[src/rtl/i2s_pkg.sv]
// Shared types and default constants for the I2S codec power-up sequencer.
package i2s_pkg;

  typedef enum logic [2:0] {
    IDLE     = 3'd0,
    CLK_WAIT = 3'd1,
    SETTLE   = 3'd2,
    SYNC     = 3'd3,
    UNMUTE   = 3'd4,
    RUN      = 3'd5,
    FAULT    = 3'd6
  } seq_state_t;

  localparam int unsigned DEF_RESET_CYCLES    = 1024;
  localparam int unsigned DEF_SETTLE_CYCLES   = 4194304;
  localparam int unsigned DEF_UNMUTE_FRAMES   = 16;
  localparam int unsigned DEF_WATCHDOG_CYCLES = 512;

  function automatic int unsigned max_u(input int unsigned a, input int unsigned b);
    return (a > b) ? a : b;
  endfunction

  // Counter width that can hold n-1, never narrower than one bit.
  function automatic int unsigned cnt_width(input int unsigned n);
    return (n > 2) ? $clog2(n) : 1;
  endfunction

endpackage

[src/rtl/i2s_lrclk_edge.sv]
// LRCLK edge detector: one register stage, cleared while the clock generator is held off.
module i2s_lrclk_edge (
  input  logic clk_i,
  input  logic srst_i,
  input  logic clr_i,
  input  logic lrclk_i,
  output logic rise_o,
  output logic any_o
);

  logic lrclk_q;

  always_ff @(posedge clk_i) begin
    if (srst_i || clr_i) begin
      lrclk_q <= 1'b0;
    end else begin
      lrclk_q <= lrclk_i;
    end
  end

  assign rise_o = lrclk_i & ~lrclk_q;
  assign any_o  = lrclk_i ^ lrclk_q;

endmodule

[src/rtl/i2s_codec_sequencer.sv]
// Power-up / run-time sequencer for the PCM1808 ADC and soft-mute DAC on the shared I2S bus.
// Define I2S_SEQ_WATCHDOG_EN to build the LRCLK-loss watchdog and the FAULT state.
//
// state    | meaning
// IDLE     | clocks off, DAC muted, waiting for enable
// CLK_WAIT | clocks running, ADC reset interval
// SETTLE   | ADC output-valid interval
// SYNC     | waiting for the first LRCLK rising edge
// UNMUTE   | discarding frames with the DAC muted
// RUN      | DAC playing, per-frame strobes issued
// FAULT    | LRCLK lost, clocks off until enable drops
module i2s_codec_sequencer
  import i2s_pkg::*;
#(
  parameter int unsigned RESET_CYCLES    = DEF_RESET_CYCLES,
  parameter int unsigned SETTLE_CYCLES   = DEF_SETTLE_CYCLES,
  parameter int unsigned UNMUTE_FRAMES   = DEF_UNMUTE_FRAMES,
  parameter int unsigned WATCHDOG_CYCLES = DEF_WATCHDOG_CYCLES
) (
  input  logic       clk_i,
  input  logic       srst_i,
  input  logic       enable_i,
  input  logic       lrclk_i,
  output logic       clk_en_o,
  output logic       dac_xsmt_o,
  output logic       frame_start_o,
  output logic       running_o,
  output logic       fault_o,
  output logic [2:0] state_o
);

  localparam int unsigned TMR_W = cnt_width(max_u(RESET_CYCLES, SETTLE_CYCLES));
  localparam int unsigned FRM_W = $clog2(UNMUTE_FRAMES + 1);

  localparam logic [TMR_W-1:0] RESET_LAST  = TMR_W'(RESET_CYCLES - 1);
  localparam logic [TMR_W-1:0] SETTLE_LAST = TMR_W'(SETTLE_CYCLES - 1);
  localparam logic [FRM_W-1:0] FRAME_LAST  = FRM_W'(UNMUTE_FRAMES - 1);

  seq_state_t       state;
  seq_state_t       state_next;
  logic [TMR_W-1:0] tmr;
  logic [FRM_W-1:0] frm;
  logic             rise;
  logic             any_edge;
  logic             wd_expire;

  logic             clk_en_d;
  logic             xsmt_d;
  logic             frame_start_d;
  logic             running_d;

  i2s_lrclk_edge u_edge (
    .clk_i   (clk_i),
    .srst_i  (srst_i),
    .clr_i   (~clk_en_o),
    .lrclk_i (lrclk_i),
    .rise_o  (rise),
    .any_o   (any_edge)
  );

  // ---------------------------------------------------------------- state register
  always_ff @(posedge clk_i) begin
    if (srst_i) begin
      state <= IDLE;
    end else begin
      state <= state_next;
    end
  end

  // ---------------------------------------------------------------- next state
  always_comb begin
    state_next = state;
    case (state)
      IDLE:     if (enable_i) state_next = CLK_WAIT;
      CLK_WAIT: if (tmr == RESET_LAST) state_next = SETTLE;
      SETTLE:   if (tmr == SETTLE_LAST) state_next = SYNC;
      SYNC:     if (rise) state_next = UNMUTE;
      UNMUTE:   if (rise && (frm == FRAME_LAST)) state_next = RUN;
      RUN:      state_next = RUN;
      FAULT:    state_next = FAULT;
      default:  state_next = IDLE;
    endcase
    if (wd_expire) state_next = FAULT;
    // Dropping enable overrides everything, including a watchdog expiry.
    if (!enable_i) state_next = IDLE;
  end

  // ---------------------------------------------------------------- output decode
  always_comb begin
    clk_en_d      = 1'b0;
    xsmt_d        = 1'b0;
    frame_start_d = 1'b0;
    running_d     = 1'b0;
    case (state_next)
      CLK_WAIT, SETTLE, SYNC, UNMUTE: clk_en_d = 1'b1;
      RUN: begin
        clk_en_d      = 1'b1;
        xsmt_d        = 1'b1;
        running_d     = 1'b1;
        // The edge that enters RUN is still seen in UNMUTE, so it never strobes.
        frame_start_d = (state == RUN) && rise;
      end
      default: clk_en_d = 1'b0;
    endcase
  end

  always_ff @(posedge clk_i) begin
    if (srst_i) begin
      clk_en_o      <= 1'b0;
      dac_xsmt_o    <= 1'b0;
      frame_start_o <= 1'b0;
      running_o     <= 1'b0;
    end else begin
      clk_en_o      <= clk_en_d;
      dac_xsmt_o    <= xsmt_d;
      frame_start_o <= frame_start_d;
      running_o     <= running_d;
    end
  end

  assign state_o = state;

  // ---------------------------------------------------------------- interval timer
  always_ff @(posedge clk_i) begin
    if (srst_i) begin
      tmr <= '0;
    end else if ((state_next != state) || !((state == CLK_WAIT) || (state == SETTLE))) begin
      tmr <= '0;
    end else if (tmr != '1) begin
      tmr <= tmr + 1'b1;
    end
  end

  // ---------------------------------------------------------------- unmute frame counter
  always_ff @(posedge clk_i) begin
    if (srst_i) begin
      frm <= '0;
    end else if ((state == UNMUTE) && (state_next == UNMUTE)) begin
      if (rise) frm <= frm + 1'b1;
    end else begin
      frm <= '0;
    end
  end

`ifdef I2S_SEQ_WATCHDOG_EN
  localparam int unsigned WD_W = cnt_width(WATCHDOG_CYCLES);
  localparam logic [WD_W-1:0] WD_LAST = WD_W'(WATCHDOG_CYCLES - 1);

  logic [WD_W-1:0] wd;
  logic            wd_active;

  assign wd_active = (state == SYNC) || (state == UNMUTE) || (state == RUN);
  // An edge landing on the expiry cycle keeps the FSM alive.
  assign wd_expire = wd_active && (wd == WD_LAST) && !any_edge;

  always_ff @(posedge clk_i) begin
    if (srst_i) begin
      wd <= '0;
    end else if (!wd_active || any_edge) begin
      wd <= '0;
    end else if (wd != WD_LAST) begin
      wd <= wd + 1'b1;
    end
  end

  always_ff @(posedge clk_i) begin
    if (srst_i) begin
      fault_o <= 1'b0;
    end else begin
      fault_o <= (state_next == FAULT);
    end
  end
`else
  assign wd_expire = 1'b0;
  assign fault_o   = 1'b0;
`endif

endmodule

[config.mk]
export PLATFORM = ihp-sg13g2
export DESIGN_NAME = i2s_codec_sequencer
export DESIGN_NICKNAME = d
export VERILOG_FILES = /design/src/rtl/i2s_pkg.sv /design/src/rtl/i2s_lrclk_edge.sv /design/src/rtl/i2s_codec_sequencer.sv
export SDC_FILE = /design/constraint.sdc
export NUM_CORES = 1
export LEC_CHECK = 0
export BUFFER_PORTS_ARGS = -buffer_cell sg13g2_buf_4
export CORE_MARGIN = 25
export CORE_UTILIZATION = 45
export DETAILED_ROUTE_END_ITERATION = 7
export HOLD_SLACK_MARGIN = 0.05
export PLACE_DENSITY_LB_ADDON = 0.05
export SETUP_SLACK_MARGIN = 0.3
export SKIP_CTS_REPAIR_TIMING = 1
export SLEW_MARGIN = 15
export SYNTH_ARGS = -nofsm -noshare
export SYNTH_HDL_FRONTEND = slang
export SYNTH_HIERARCHICAL = 1
export SYNTH_SLANG_ARGS = --single-unit
[constraint.sdc]
create_clock -name clk_i -period 1.94 [get_ports clk_i]
set_input_delay 0.194 -clock clk_i [delete_from_list [all_inputs] [get_ports clk_i]]
set_output_delay 0.194 -clock clk_i [all_outputs]
set_load 0.1 [all_outputs]
# ---- Yosys cells after proc, flatten, opt, wreduce, memory -nomap -nowiden
# Cells that the tools add are included.
dict set report word_totals {
  ff_bits 34
  in_bits 4
  output_inout_bits 8
  elab_cells 50
}
dict set report classes {
  n_addsub 2
  eq_ne 16
  muxes 8
  bitwise_logic 5
  reduce_logical 12
}
# operator n
set op_table {}
lappend op_table {{22-bit by 1-bit adder with 22-bit output, second input constant} 1}
lappend op_table {{22-bit by 10-bit == test with 1-bit output, second input constant} 1}
lappend op_table {{22-bit == test, second input constant} 1}
lappend op_table {{22-bit != test, second input constant} 1}
lappend op_table {{3-bit case mux with 7 select lines} 1}
lappend op_table {{3-bit == test, second input constant} 5}
lappend op_table {{3-bit 2-to-1 mux} 5}
lappend op_table {{3-bit by 2-bit == test with 1-bit output, second input constant} 4}
lappend op_table {{3-bit by 1-bit == test with 1-bit output, second input constant} 2}
lappend op_table {{2-bit OR reduction} 3}
lappend op_table {{5-bit by 1-bit adder with 5-bit output, second input constant} 1}
lappend op_table {{5-bit by 4-bit == test with 1-bit output, second input constant} 1}
lappend op_table {{5-bit OR reduction} 1}
lappend op_table {{1-bit NOT} 4}
lappend op_table {{1-bit logical AND} 3}
lappend op_table {{3-bit logical NOT} 1}
lappend op_table {{1-bit logical OR} 3}
lappend op_table {{3-bit != test} 1}
lappend op_table {{1-bit 2-to-1 mux} 2}
lappend op_table {{1-bit AND} 1}
lappend op_table {{1-bit logical NOT} 1}

# ---- Longest topological paths before layout
# Gate-level depths: netlist of run 1.
dict set report depth {
  ltp_word 10
  depth_mapped 7
  ltp_nobuf 7
}

# ---- Hierarchy
# Netlist of run 1, hierarchy kept.
# module n_inst cells_each area_per_inst_um2 seq_area_each_um2
set by_module_without_submodules {}
lappend by_module_without_submodules {i2s_codec_sequencer 1 190 3211.5 1616.6}
lappend by_module_without_submodules {i2s_lrclk_edge 1 6 101.6 49.0}

# ---- Worst setup path after synthesis of run 1
# OpenSTA, ideal clock, no wires.
dict set report synth_timing {
  path_kind {register to register}
  start {register state[2], in the netlist state_o[2]}
  end {register tmr[20]}
  setup_ns 0.118
  arrival_time_ns 1.374
  t_required_ns 1.822
  slack_ns 0.448
  path_stages_with_launch 7
  n_path_buf 2
  synth_period_minus_slack_ns 1.492
  cell_sequence {dfrbpq_1 buf_1 nand2b_1 nor4_2 a221oi_1 buf_4 and3_1}
}
dict set report synth_via {
  elab_chain_len 6
  word_cells_on_any_way 18
  cone_classes {eq/ne (7); mux (6); reduce/logical (5)}
}
# element line_no
set synth_rtl {}
lappend synth_rtl {{start: declaration} i2s_codec_sequencer.sv:39} ;# seq_state_t state;
lappend synth_rtl {{start signal: assignment} i2s_codec_sequencer.sv:66} ;# state <= state_next;
lappend synth_rtl {{3-bit == test (tied with other cells)} i2s_codec_sequencer.sv:73} ;# case (state)
lappend synth_rtl {{3-bit case mux with 7 select lines} i2s_codec_sequencer.sv:73}
lappend synth_rtl {{3-bit 2-to-1 mux} i2s_codec_sequencer.sv:85} ;# if (!enable_i) state_next = IDLE;
lappend synth_rtl {{3-bit != test} i2s_codec_sequencer.sv:127} ;# end else if ((state_next != state) || !((state == CLK_WAIT) || (state == SETTLE))) begin
lappend synth_rtl {{1-bit logical OR *} i2s_codec_sequencer.sv:127}
lappend synth_rtl {{2-bit OR reduction (no source line) *} -}
lappend synth_rtl {{end signal: assignment} i2s_codec_sequencer.sv:130} ;# tmr <= tmr + 1'b1;
lappend synth_rtl {{end: declaration} i2s_codec_sequencer.sv:41} ;# logic [TMR_W-1:0] tmr;
# Every way passes the cells marked *; elsewhere a longest branch is shown, timed or not.
# A chain may end at the register's enable or synchronous reset.

# ---- Worst setup path in the final report of run 1
dict set report layout_timing {
  start {register tmr[20]}
  end {register tmr[0]}
}
dict set report layout_via {
  elab_chain_len 7
  word_cells_on_any_way 10
  cone_classes {eq/ne (4); mux (4); reduce/logical (2)}
}
# element line_no
set layout_rtl {}
lappend layout_rtl {{22-bit == test or 22-bit by 10-bit == test with 1-bit output (tied branches)} {i2s_codec_sequencer.sv:76, i2s_codec_sequencer.sv:75}}
lappend layout_rtl {{3-bit 2-to-1 mux (on tied branches)} {i2s_codec_sequencer.sv:76, i2s_codec_sequencer.sv:75}}
lappend layout_rtl {{3-bit case mux with 7 select lines} i2s_codec_sequencer.sv:73}
lappend layout_rtl {{3-bit 2-to-1 mux} i2s_codec_sequencer.sv:85}
lappend layout_rtl {{3-bit != test} i2s_codec_sequencer.sv:127}
lappend layout_rtl {{1-bit logical OR} i2s_codec_sequencer.sv:127}
lappend layout_rtl {{2-bit OR reduction (no source line)} -}
# Several ways; a longest one is shown, not always the timed one.

==> results of run 1 <==
-- through the flow --
| stage | utilization, % | power (mW) | std cells |
|---|---|---|---|
| 2_1_floorplan | - | 0.992 | 227 |
| 3_3_place_gp | 51.5 | 1.00 | 236 |
| 3_5_place_dp | 51.5 | 1.00 | 236 |
| 4_1_cts | 53.8 | 1.35 | 251 |
| 5_1_grt | 54.0 | 1.39 | 253 |
| 6_report | 54.0 | 1.34 | 253 |
-- area by class of cell --
cell class | count | share of cell area, %
Sequential cell | 34 | 43.7
Multi-Input combinational cell | 141 | 38.5
Tie cell | 35 | 6.66
Timing Repair Buffer | 20 | 5.71
Clock buffer | 9 | 3.43
Inverter | 8 | 1.19
Clock inverter | 6 | 0.856
-- state kept, by name, indices dropped and copies added (netlist names) --
name            flops
frm                 5
running_o           1
clk_en_o            1
tmr                22
u_edge/lrclk_q      1
state_o             3
frame_start_o       1
-- per-layer routing --
metal / vias to the layer above / part of all wire, % / track usage [%] / wire, um
Metal2: 626 / 50 / 9.85 / 2590
Metal5: - / 0 / 0 / 0
Metal3: 33 / 47 / 7.02 / 2440
Metal1: 767 / - / - / -
Metal4: 0 / 3.7 / 0.333 / 191
-- power by group --
| part | switching [mW] | internal (mW) |
|---|---|---|
| Clock | 0.172 | 0.179 |
| Combinational | 0.0305 | 0.0107 |
| Sequential | 0.00169 | 0.950 |
| Total | 0.204 | 1.14 |
-- worst min-delay path by stage --
| stage | cells after the start | endpoint | from | slack [ns] |
|---|---|---|---|---|
| after floorplan | 2 | frm[4]$_SDFFE_PP0P_ | frm[4]$_SDFFE_PP0P_ | 0.25 |
| after global placement | 2 | frm[4]$_SDFFE_PP0P_ | frm[4]$_SDFFE_PP0P_ | 0.26 |
| after detailed placement | 2 | frm[4]$_SDFFE_PP0P_ | frm[4]$_SDFFE_PP0P_ | 0.26 |
| after CTS | 2 | u_edge/lrclk_q$_SDFF_PP0_ | srst_i | 0.1 |
| after global routing | 2 | u_edge/lrclk_q$_SDFF_PP0_ | srst_i | 0.08 |
| final | 2 | u_edge/lrclk_q$_SDFF_PP0_ | srst_i | 0.11 |
-- worst register-to-register path, stage delays in order, from the launching register on --
cell and delay [ns]:
dfrbpq_1 0.25, nand4_1 0.27, or2_1 0.24, nor4_2 0.13, a221oi_1 0.18, buf_1 0.17
nor2b_1 0.10
==> reports/metrics.cfg, run 1 <==
[detailed_routing]
detail_route.wirelength_um = 5220
drt.antenna.violating_nets = 0
drc = 0
detail_route.vias_per_cell = 5.64
vias = 1426
iter_0_drt_violations = 74
wirelength_per_cell_um = 20.6
drtPass1Iterations = 4

[floorplanning]
well_tap_count = 0
boundaryPins = 12
core.rowCount = 22
die_area_mm2 = 0.0184
start_util_pct = 46.7
core_region_area_mm2 = 0.00707
die_h_um = 136
die_w_um = 136

[synthesis]
ys.warnings.count = 4
synthesis.instances = 195
postSynthAreaPerCell_um2 = 16.9
netlist_area_mm2 = 0.00330

[cells_and_area]
syn_to_final_growth_pct = 15.6
nNetsFinal = 253
finalInstanceArea_mm2 = 0.00381
layout-drive-gt1-share_pct = 9.49
n_fill_cell = 397
antennaDiodeCount = 0
commonest_cells_after_routing_fill_and_taps_aside = dfrbpq_1, tiehi, and2_1
multi_input_comb_area_mm2 = 0.00147
register_area_mm2 = 0.00167

[placement]
place_congestion = 0.520
post-dp-hpwl_um = 3980
io_buffer_count = 10
post-place-ws_ns = 0.388
placement.cell_area_mm2 = 0.00364

[sta]
rsz_0062_raised_after_global_routing = no
slew_violations = 0
slew_of_the_pin_with_the_lowest_slew_margin_ns = 0.291
finalHoldViolCount = 0
relative_slew_slack_pct = 88.4
fmax_ghz = 0.684
finalCriticalPeriod_ns = 1.46
pins_over_their_fanout_limit = 0
worst_hold_slack_ns = 0.105
skew_ns = 0.00475
timing.final.setup_violations = 0
smallest_setup_slack_after_layout_ns = 0.478
final.period_utilization_pct = 75.3
setup_tns_ns = 0

[flow_run]
maxCapViolations = 0

[worst_setup_path]
largest_stage_delay_on_the_critical_path_ns = 0.27
max_stage_delay_cell_worst_path = nand4_1
worst-r2r-setup-slack_ns = 0.48
critical_path.cell_chain = nand4_1 -> or2_1 -> nor4_2 -> a221oi_1 -> buf_1 -> nor2b_1
critical_path_required_time_ns = 2.05
critical_path.max_fanout = 8
timing_worst_setup_path_type = register to register
r2r_start = tmr[20]$_SDFFE_PP0P_
critical_path.reg2reg.endpoint = tmr[0]$_SDFFE_PP0P_
worst_setup_path_start_kind = register
crit_path_end = tmr[0]$_SDFFE_PP0P_
crit_cells = 6
critPathCaptureType = register
worstPathArrival_ns = 1.57
critical-path-top-delay-family = simple AND/OR/NAND/NOR gates
worst_case_reg_to_reg_path_depth = 6
worst_setup_path_startpoint = tmr[20]$_SDFFE_PP0P_
critPathBufInv = 1

[clock_tree]
cts-buffers-inserted = 9
clock_tree.htree_level_count = 3
path_clk_slew_ns = 0.04
clock_tree_from_tritoncts = done
clk_path_buf_depth = 2
cts.root.buffer_cell = buf_4
worstSkewPairLatency_ns = 0.23
cts.sink_count = 34

[power]
leakage_nw = 218
power-per-cell-area_mw_per_mm2 = 352
peakVddDrop_uv = 2370

[grt]
global_route_wire_length_before_repair_um = 8410
initial_antenna_violation_count = 0
grt_pass1_vias = 1448
pin_count_of_the_biggest_net_entering_global_routing = 9
grt_overflow = 0
total_routing_usage_reported_by_global_routing_pct = 4.22

[worst_hold_path]
hp-class = input pin to register

[outcome]
status = complete, no violations

Note: power is estimated with default switching activity, not from simulation.
==> run 2: changes to the inputs <==
==> constraint.sdc (replaced) <==
create_clock -name clk_i -period 1.3 [get_ports clk_i]
set_input_delay 0.13 -clock clk_i [delete_from_list [all_inputs] [get_ports clk_i]]
set_output_delay 0.13 -clock clk_i [all_outputs]
set_load 0.1 [all_outputs]
==> run 2 against run 1 <==
Net effect: register-to-register slack lost 0.47 ns; setup slack lost 0.47 ns; clock power grew 54%; die area is the same; count of clock-buffer cells in the layout grew 1; fmax grew 13%; sequential share of layout area shrank 4.2 points; first-iteration DRC count grew 24%; non-clock buffer count grew 37; core utilization grew 6.1 points; critical path depth grew 1; flip-flop and latch count is the same.
==> reports/metrics.cfg, run 2 (synthesized netlist as in run 1, its figures left out) <==
[clock_tree]
clock_tree.htree_level_count = 3  ; unchanged
clock_tree_from_tritoncts = done
clk_path_buf_depth = 2  ; unchanged
path_clk_slew_ns = 0.05  ; about the same
cts.sink_count = 34  ; unchanged
cts.root.buffer_cell = buf_4
cts-buffers-inserted = 9  ; unchanged
worstSkewPairLatency_ns = 0.23  ; about the same

[power]
power_switching_mw = 0.312  ; +53%
cellInternalPower_mw = 1.72  ; +51%
power-per-cell-area_mw_per_mm2 = 478  ; +36%
power.share.sequential_pct = 70.0  ; -0.8 points
leakage_nw = 195  ; -10%
switching_share_pct = 15.4  ; +0.21 points
totalPowerFinal_mw = 2.03  ; +51%
power_frac_comb_pct = 3.5  ; +0.4 points
clock_power_share_pct = 26.5  ; +0.4 points
peakVddDrop_uv = 10400  ; +340%

[worst_setup_path]
worst-r2r-setup-slack_ns = 0.008  ; -0.47 ns
critical_path.reg2reg.endpoint = tmr[15]$_SDFFE_PP0P_
largest_stage_delay_on_the_critical_path_ns = 0.23  ; -0.04 ns
crit_cells = 7  ; +1
timing_worst_setup_path_type = register to register
critical_path.max_fanout = 7  ; -1
worst_case_reg_to_reg_path_depth = 7  ; +1
worstPathArrival_ns = 1.41  ; -0.16 ns
critical_path.cell_chain = and4_2 -> buf_2 -> and4_2 -> buf_2 -> nand3_1 -> xnor2_1 -> and2_1
critical_path_required_time_ns = 1.41  ; -0.64 ns
critPathCaptureType = register
critPathBufInv = 2  ; +1
critical-path-top-delay-family = simple AND/OR/NAND/NOR gates
worst_setup_path_start_kind = register
max_stage_delay_cell_worst_path = and4_2
r2r_start = tmr[0]$_SDFFE_PP0P_

[grt]
grt_pass1_vias = 1553  ; +7.3%
initial_antenna_violation_count = 0  ; unchanged
global_route_wire_length_before_repair_um = 9120  ; +8.5%
grt_overflow = 0  ; unchanged
pin_count_of_the_biggest_net_entering_global_routing = 9  ; unchanged
total_routing_usage_reported_by_global_routing_pct = 4.58  ; +0.36 points

[detailed_routing]
drc = 0  ; unchanged
detail_route.wirelength_um = 5700  ; +9.3%
iter_0_drt_violations = 92  ; +24%
drt.antenna.violating_nets = 0  ; unchanged
drtPass1Iterations = 4  ; unchanged
detail_route.vias_per_cell = 5.42  ; -3.9%
vias = 1576  ; +11%
wirelength_per_cell_um = 19.6  ; -4.9%

[sta]
worst_hold_slack_ns = 0.224  ; +0.118 ns
slew_violations = 0  ; unchanged
finalHoldViolCount = 0  ; unchanged
final.period_utilization_pct = 99.4  ; +24 points
pins_over_their_fanout_limit = 0  ; unchanged
fmax_ghz = 0.774  ; +13%
timing.final.setup_violations = 0  ; unchanged
relative_slew_slack_pct = 91.3  ; +2.9 points
skew_ns = 0.00775  ; +0.00300 ns
finalCriticalPeriod_ns = 1.29  ; -0.170 ns
slew_of_the_pin_with_the_lowest_slew_margin_ns = 0.218  ; -0.0723 ns
rsz_0062_raised_after_global_routing = yes
setup_tns_ns = 0  ; unchanged

[placement]
io_buffer_count = 10  ; unchanged
place_congestion = 0.492  ; -5.4%
post-dp-hpwl_um = 4450  ; +12%

[worst_hold_path]
holdCritStartpoint = enable_i
min_delay_path_depth = 4  ; +2
worst_hold_path_endpoint = clk_en_o$_SDFF_PP0_
hp-class = input pin to register

[cells_and_area]
commonest_cells_after_routing_fill_and_taps_aside = tiehi, buf_1, dfrbpq_1
antennaDiodeCount = 0  ; unchanged
max_flop_register = tmr
n_fill_cell = 384  ; -3.3%
multi_input_comb_area_mm2 = 0.00152  ; +3.3%
nNetsFinal = 290  ; +15%
largest_register_ff_count = 22  ; unchanged
layout-drive-gt1-share_pct = 18.2  ; +8.7 points
syn_to_final_growth_pct = 28.7
register_area_mm2 = 0.00168  ; +0.65%

[floorplanning]
die_h_um = 136  ; unchanged
start_util_pct = 46.7  ; unchanged
die_area_mm2 = 0.0184  ; unchanged
boundaryPins = 12  ; unchanged
well_tap_count = 0  ; unchanged
die_w_um = 136  ; unchanged
core_region_area_mm2 = 0.00707  ; unchanged
core.rowCount = 22  ; unchanged

[flow_run]
maxCapViolations = 0  ; unchanged

[outcome]
status = complete, no violations

-- run 2: tightest hold or removal path: cells and delay by family --
kind	cells	cell delay (ns)
buffers and inverters	2	0.19
and+or+nand+nor	1	0.05
AOI/OAI and AO/OA	1	0.05
-- run 2: per-stage QoR --
step / cells / worst slack, ns / instance area, um^2 / util [%]
after floorplan: 227 / 0.0771 / 3580 / -
after global placement: 267 / 0.0257 / 3900 / 55.2
after detailed placement: 267 / -0.0118 / 3900 / 55.2
after CTS: 283 / -0.0275 / 4070 / 57.6
after global routing: 291 / -0.0491 / 4240 / 60.1
final: 291 / 0.00842 / 4240 / 60.1
-- run 2: worst max path at each step --
stage / to / slack [ns] / startpoint
2_1_floorplan: tmr[20]$_SDFFE_PP0P_ / 0.08 / state_o[1]$_SDFF_PP0_
3_3_place_gp: tmr[3]$_SDFFE_PP0P_ / 0.03 / tmr[3]$_SDFFE_PP0P_
3_5_place_dp: tmr[3]$_SDFFE_PP0P_ / -0.01 / tmr[3]$_SDFFE_PP0P_
4_1_cts: tmr[3]$_SDFFE_PP0P_ / -0.03 / tmr[3]$_SDFFE_PP0P_
5_1_grt: tmr[15]$_SDFFE_PP0P_ / -0.05 / tmr[0]$_SDFFE_PP0P_
6_report: tmr[15]$_SDFFE_PP0P_ / 0.008 / tmr[0]$_SDFFE_PP0P_
-- run 2: layout make-up --
class	count	share of cell area, %
Multi-Input combinational cell	141	35.7
Clock inverter	6	0.770
Clock buffer	10	3.25
Sequential cell	34	39.5
Inverter	8	1.07
Timing Repair Buffer	57	13.7
Tie cell	35	5.99
-- run 2: metal layers --
| layer | vias up | wire, um | GRT usage (%) |
|---|---|---|---|
| Metal4 | 0 | 202 | 0.179 |
| Metal3 | 39 | 2100 | 6.08 |
| Metal5 | - | 0 | 0 |
| Metal2 | 692 | 3400 | 12.9 |
| Metal1 | 845 | - | - |
-- run 2: power groups by stage --
| stage | combinational [mW] | clock, mW | sequential, mW |
|---|---|---|---|
| after global placement | 0.0607 | 0 | 1.44 |
| after global routing | 0.0761 | 0.600 | 1.42 |
| after CTS | 0.0614 | 0.551 | 1.42 |
| after detailed placement | 0.0612 | 0 | 1.44 |
| after floorplan | 0.0320 | 0 | 1.45 |
| final | 0.0702 | 0.539 | 1.42 |
==> run 3: changes to the inputs <==
--- a/config.mk
+++ b/config.mk
@@ -6,7 +6,7 @@
 export NUM_CORES = 1
 export LEC_CHECK = 0
 export BUFFER_PORTS_ARGS = -buffer_cell sg13g2_buf_4
-export CORE_MARGIN = 25
+export CORE_MARGIN = 22
 export CORE_UTILIZATION = 45
 export DETAILED_ROUTE_END_ITERATION = 7
 export HOLD_SLACK_MARGIN = 0.05
==> run 3 against run 2 <==
Net effect: global-route usage hardly changed; critical path type unchanged; core utilization decreased by 2.3 points; worst hold slack better by 0.022 ns; via count shrank 1.5%; highest routed layer unchanged; non-clock buffer count down 7; total power fell by 0.59%; first-iteration DRC count grew 29%; wire length shrank 3.2%; sequential power hardly changed; fmax grew 3.1%; design area shrank 3.2%.
==> reports/metrics.cfg, run 3 (synthesized netlist as in run 1, its figures left out) <==
[placement]
post-dp-hpwl_um = 4260  ; -4.3%
place_congestion = 0.514  ; +4.5%
placement.cell_area_mm2 = 0.00384  ; -1.6%
io_buffer_count = 10  ; unchanged

[grt]
initial_antenna_violation_count = 0  ; unchanged
grt_pass1_vias = 1534  ; -1.2%
grt_overflow = 0  ; unchanged
pin_count_of_the_biggest_net_entering_global_routing = 9  ; unchanged
total_routing_usage_reported_by_global_routing_pct = 4.61  ; +0.032 points
global_route_wire_length_before_repair_um = 8740  ; -4.2%

[power]
peakVddDrop_uv = 6110  ; -42%
leakage_nw = 207  ; +5.8%
power-per-cell-area_mw_per_mm2 = 491  ; +2.7%
totalPowerFinal_mw = 2.02  ; -0.59%

[worst_hold_path]
hp-class = input pin to register

[cells_and_area]
commonest_cells_after_routing_fill_and_taps_aside = tiehi, buf_1, dfrbpq_1
max_flop_register = tmr
antennaDiodeCount = 0  ; unchanged
largest_register_ff_count = 22  ; unchanged
layout-drive-gt1-share_pct = 15.8  ; -2.4 points
nNetsFinal = 283  ; -2.4%
finish.utilization_pct = 57.8  ; -2.3 points
syn_to_final_growth_pct = 24.5
finalInstanceArea_mm2 = 0.00411  ; -3.2%
final_common_cell = tiehi

[detailed_routing]
drc = 0  ; unchanged
detail_route.wirelength_um = 5520  ; -3.2%
detail_route.vias_per_cell = 5.47  ; +0.97%
drtPass1Iterations = 4  ; unchanged
iter_0_drt_violations = 119  ; +29%
drt.antenna.violating_nets = 0  ; unchanged
vias = 1553  ; -1.5%
wirelength_per_cell_um = 19.4  ; -0.84%

[sta]
finalCriticalPeriod_ns = 1.25  ; -0.0390 ns
timing.final.setup_violations = 0  ; unchanged
final.period_utilization_pct = 96.4  ; -3.0 points
skew_ns = 0.00490  ; -0.00285 ns
relative_slew_slack_pct = 89.7  ; -1.6 points
finalHoldViolCount = 0  ; unchanged
slew_of_the_pin_with_the_lowest_slew_margin_ns = 0.258  ; +0.0397 ns
slew_violations = 0  ; unchanged
worst_hold_slack_ns = 0.245  ; +0.0215 ns
pins_over_their_fanout_limit = 0  ; unchanged
rsz_0062_raised_after_global_routing = yes
fmax_ghz = 0.798  ; +3.1%

[floorplanning]
core.rowCount = 22  ; unchanged
die_h_um = 130  ; -4.4%
well_tap_count = 0  ; unchanged
die_w_um = 130  ; -4.4%
core_region_area_mm2 = 0.00711  ; +0.57%
start_util_pct = 46.4  ; -0.26 points
die_area_mm2 = 0.0168  ; -8.7%
boundaryPins = 12  ; unchanged

[clock_tree]
path_clk_slew_ns = 0.04  ; about the same
cts.sink_count = 34  ; unchanged
clock_tree_from_tritoncts = done
worstSkewPairLatency_ns = 0.22  ; about the same
clk_path_buf_depth = 2  ; unchanged
cts.root.buffer_cell = buf_4
cts-buffers-inserted = 9  ; unchanged
clock_tree.htree_level_count = 3  ; unchanged

[worst_setup_path]
critical_path_required_time_ns = 1.41  ; about the same
critPathCaptureType = register
critical_path.max_fanout = 6  ; -1
worstPathArrival_ns = 1.36  ; -0.05 ns
timing_worst_setup_path_type = register to register
worst_setup_path_start_kind = register

[outcome]
status = complete, no violations

[flow_run]
maxCapViolations = 0  ; unchanged

[run 3: path summary, 6_finish.rpt]
kind                           end  slack [ns]  depth (start not counted)           startpoint
min reg2reg    frm[4]$_SDFFE_PP0P_        0.27                          2  frm[4]$_SDFFE_PP0P_
max reg2reg   tmr[20]$_SDFFE_PP0P_        0.05                          7  tmr[6]$_SDFFE_PP0P_
min          state_o[1]$_SDFF_PP0_        0.25                          4             enable_i
max           tmr[20]$_SDFFE_PP0P_        0.05                          7  tmr[6]$_SDFFE_PP0P_
[run 3: per-stage QoR]
step / setup TNS [ns] / setup slack, ns / instances
floorplan: 0 / 0.0771 / 227
global route: -0.868 / -0.0525 / 284
finish: 0 / 0.0474 / 284
CTS: 0 / 0.00511 / 277
global placement: 0 / 0.0476 / 261
detailed placement: 0 / 0.0302 / 261
[run 3: cell type report]
cell class                      instances  area, um^2
Fill cell                             378        3000
Inverter                                8        45.4
Clock buffer                           10         138
Tie cell                               35         254
Multi-Input combinational cell        141        1490
Sequential cell                        34        1680
Clock inverter                          6        32.7
Timing Repair Buffer                   50         470
[run 3: where the power goes]
part	internal (mW)	switching [mW]
Combinational	0.0193	0.0464
Sequential	1.42	0.00298
Clock	0.276	0.254
Total	1.71	0.303
[run 3: critical path: stages, from the launching register on]
cell and delay, ns:
dfrbpq_1 0.21, and4_1 0.19, buf_2 0.10, and4_1 0.16
buf_2 0.11, and4_1 0.19, or2_1 0.08, and3_1 0.11
[run 3: metal layers]
| layer | GRT usage, % | wire, um | up-vias |
|---|---|---|---|
| Metal1 | - | - | 830 |
| Metal2 | 11.6 | 2870 | 690 |
| Metal3 | 7.32 | 2500 | 33 |
| Metal4 | 0 | 148 | 0 |
| Metal5 | 0 | 0 | - |
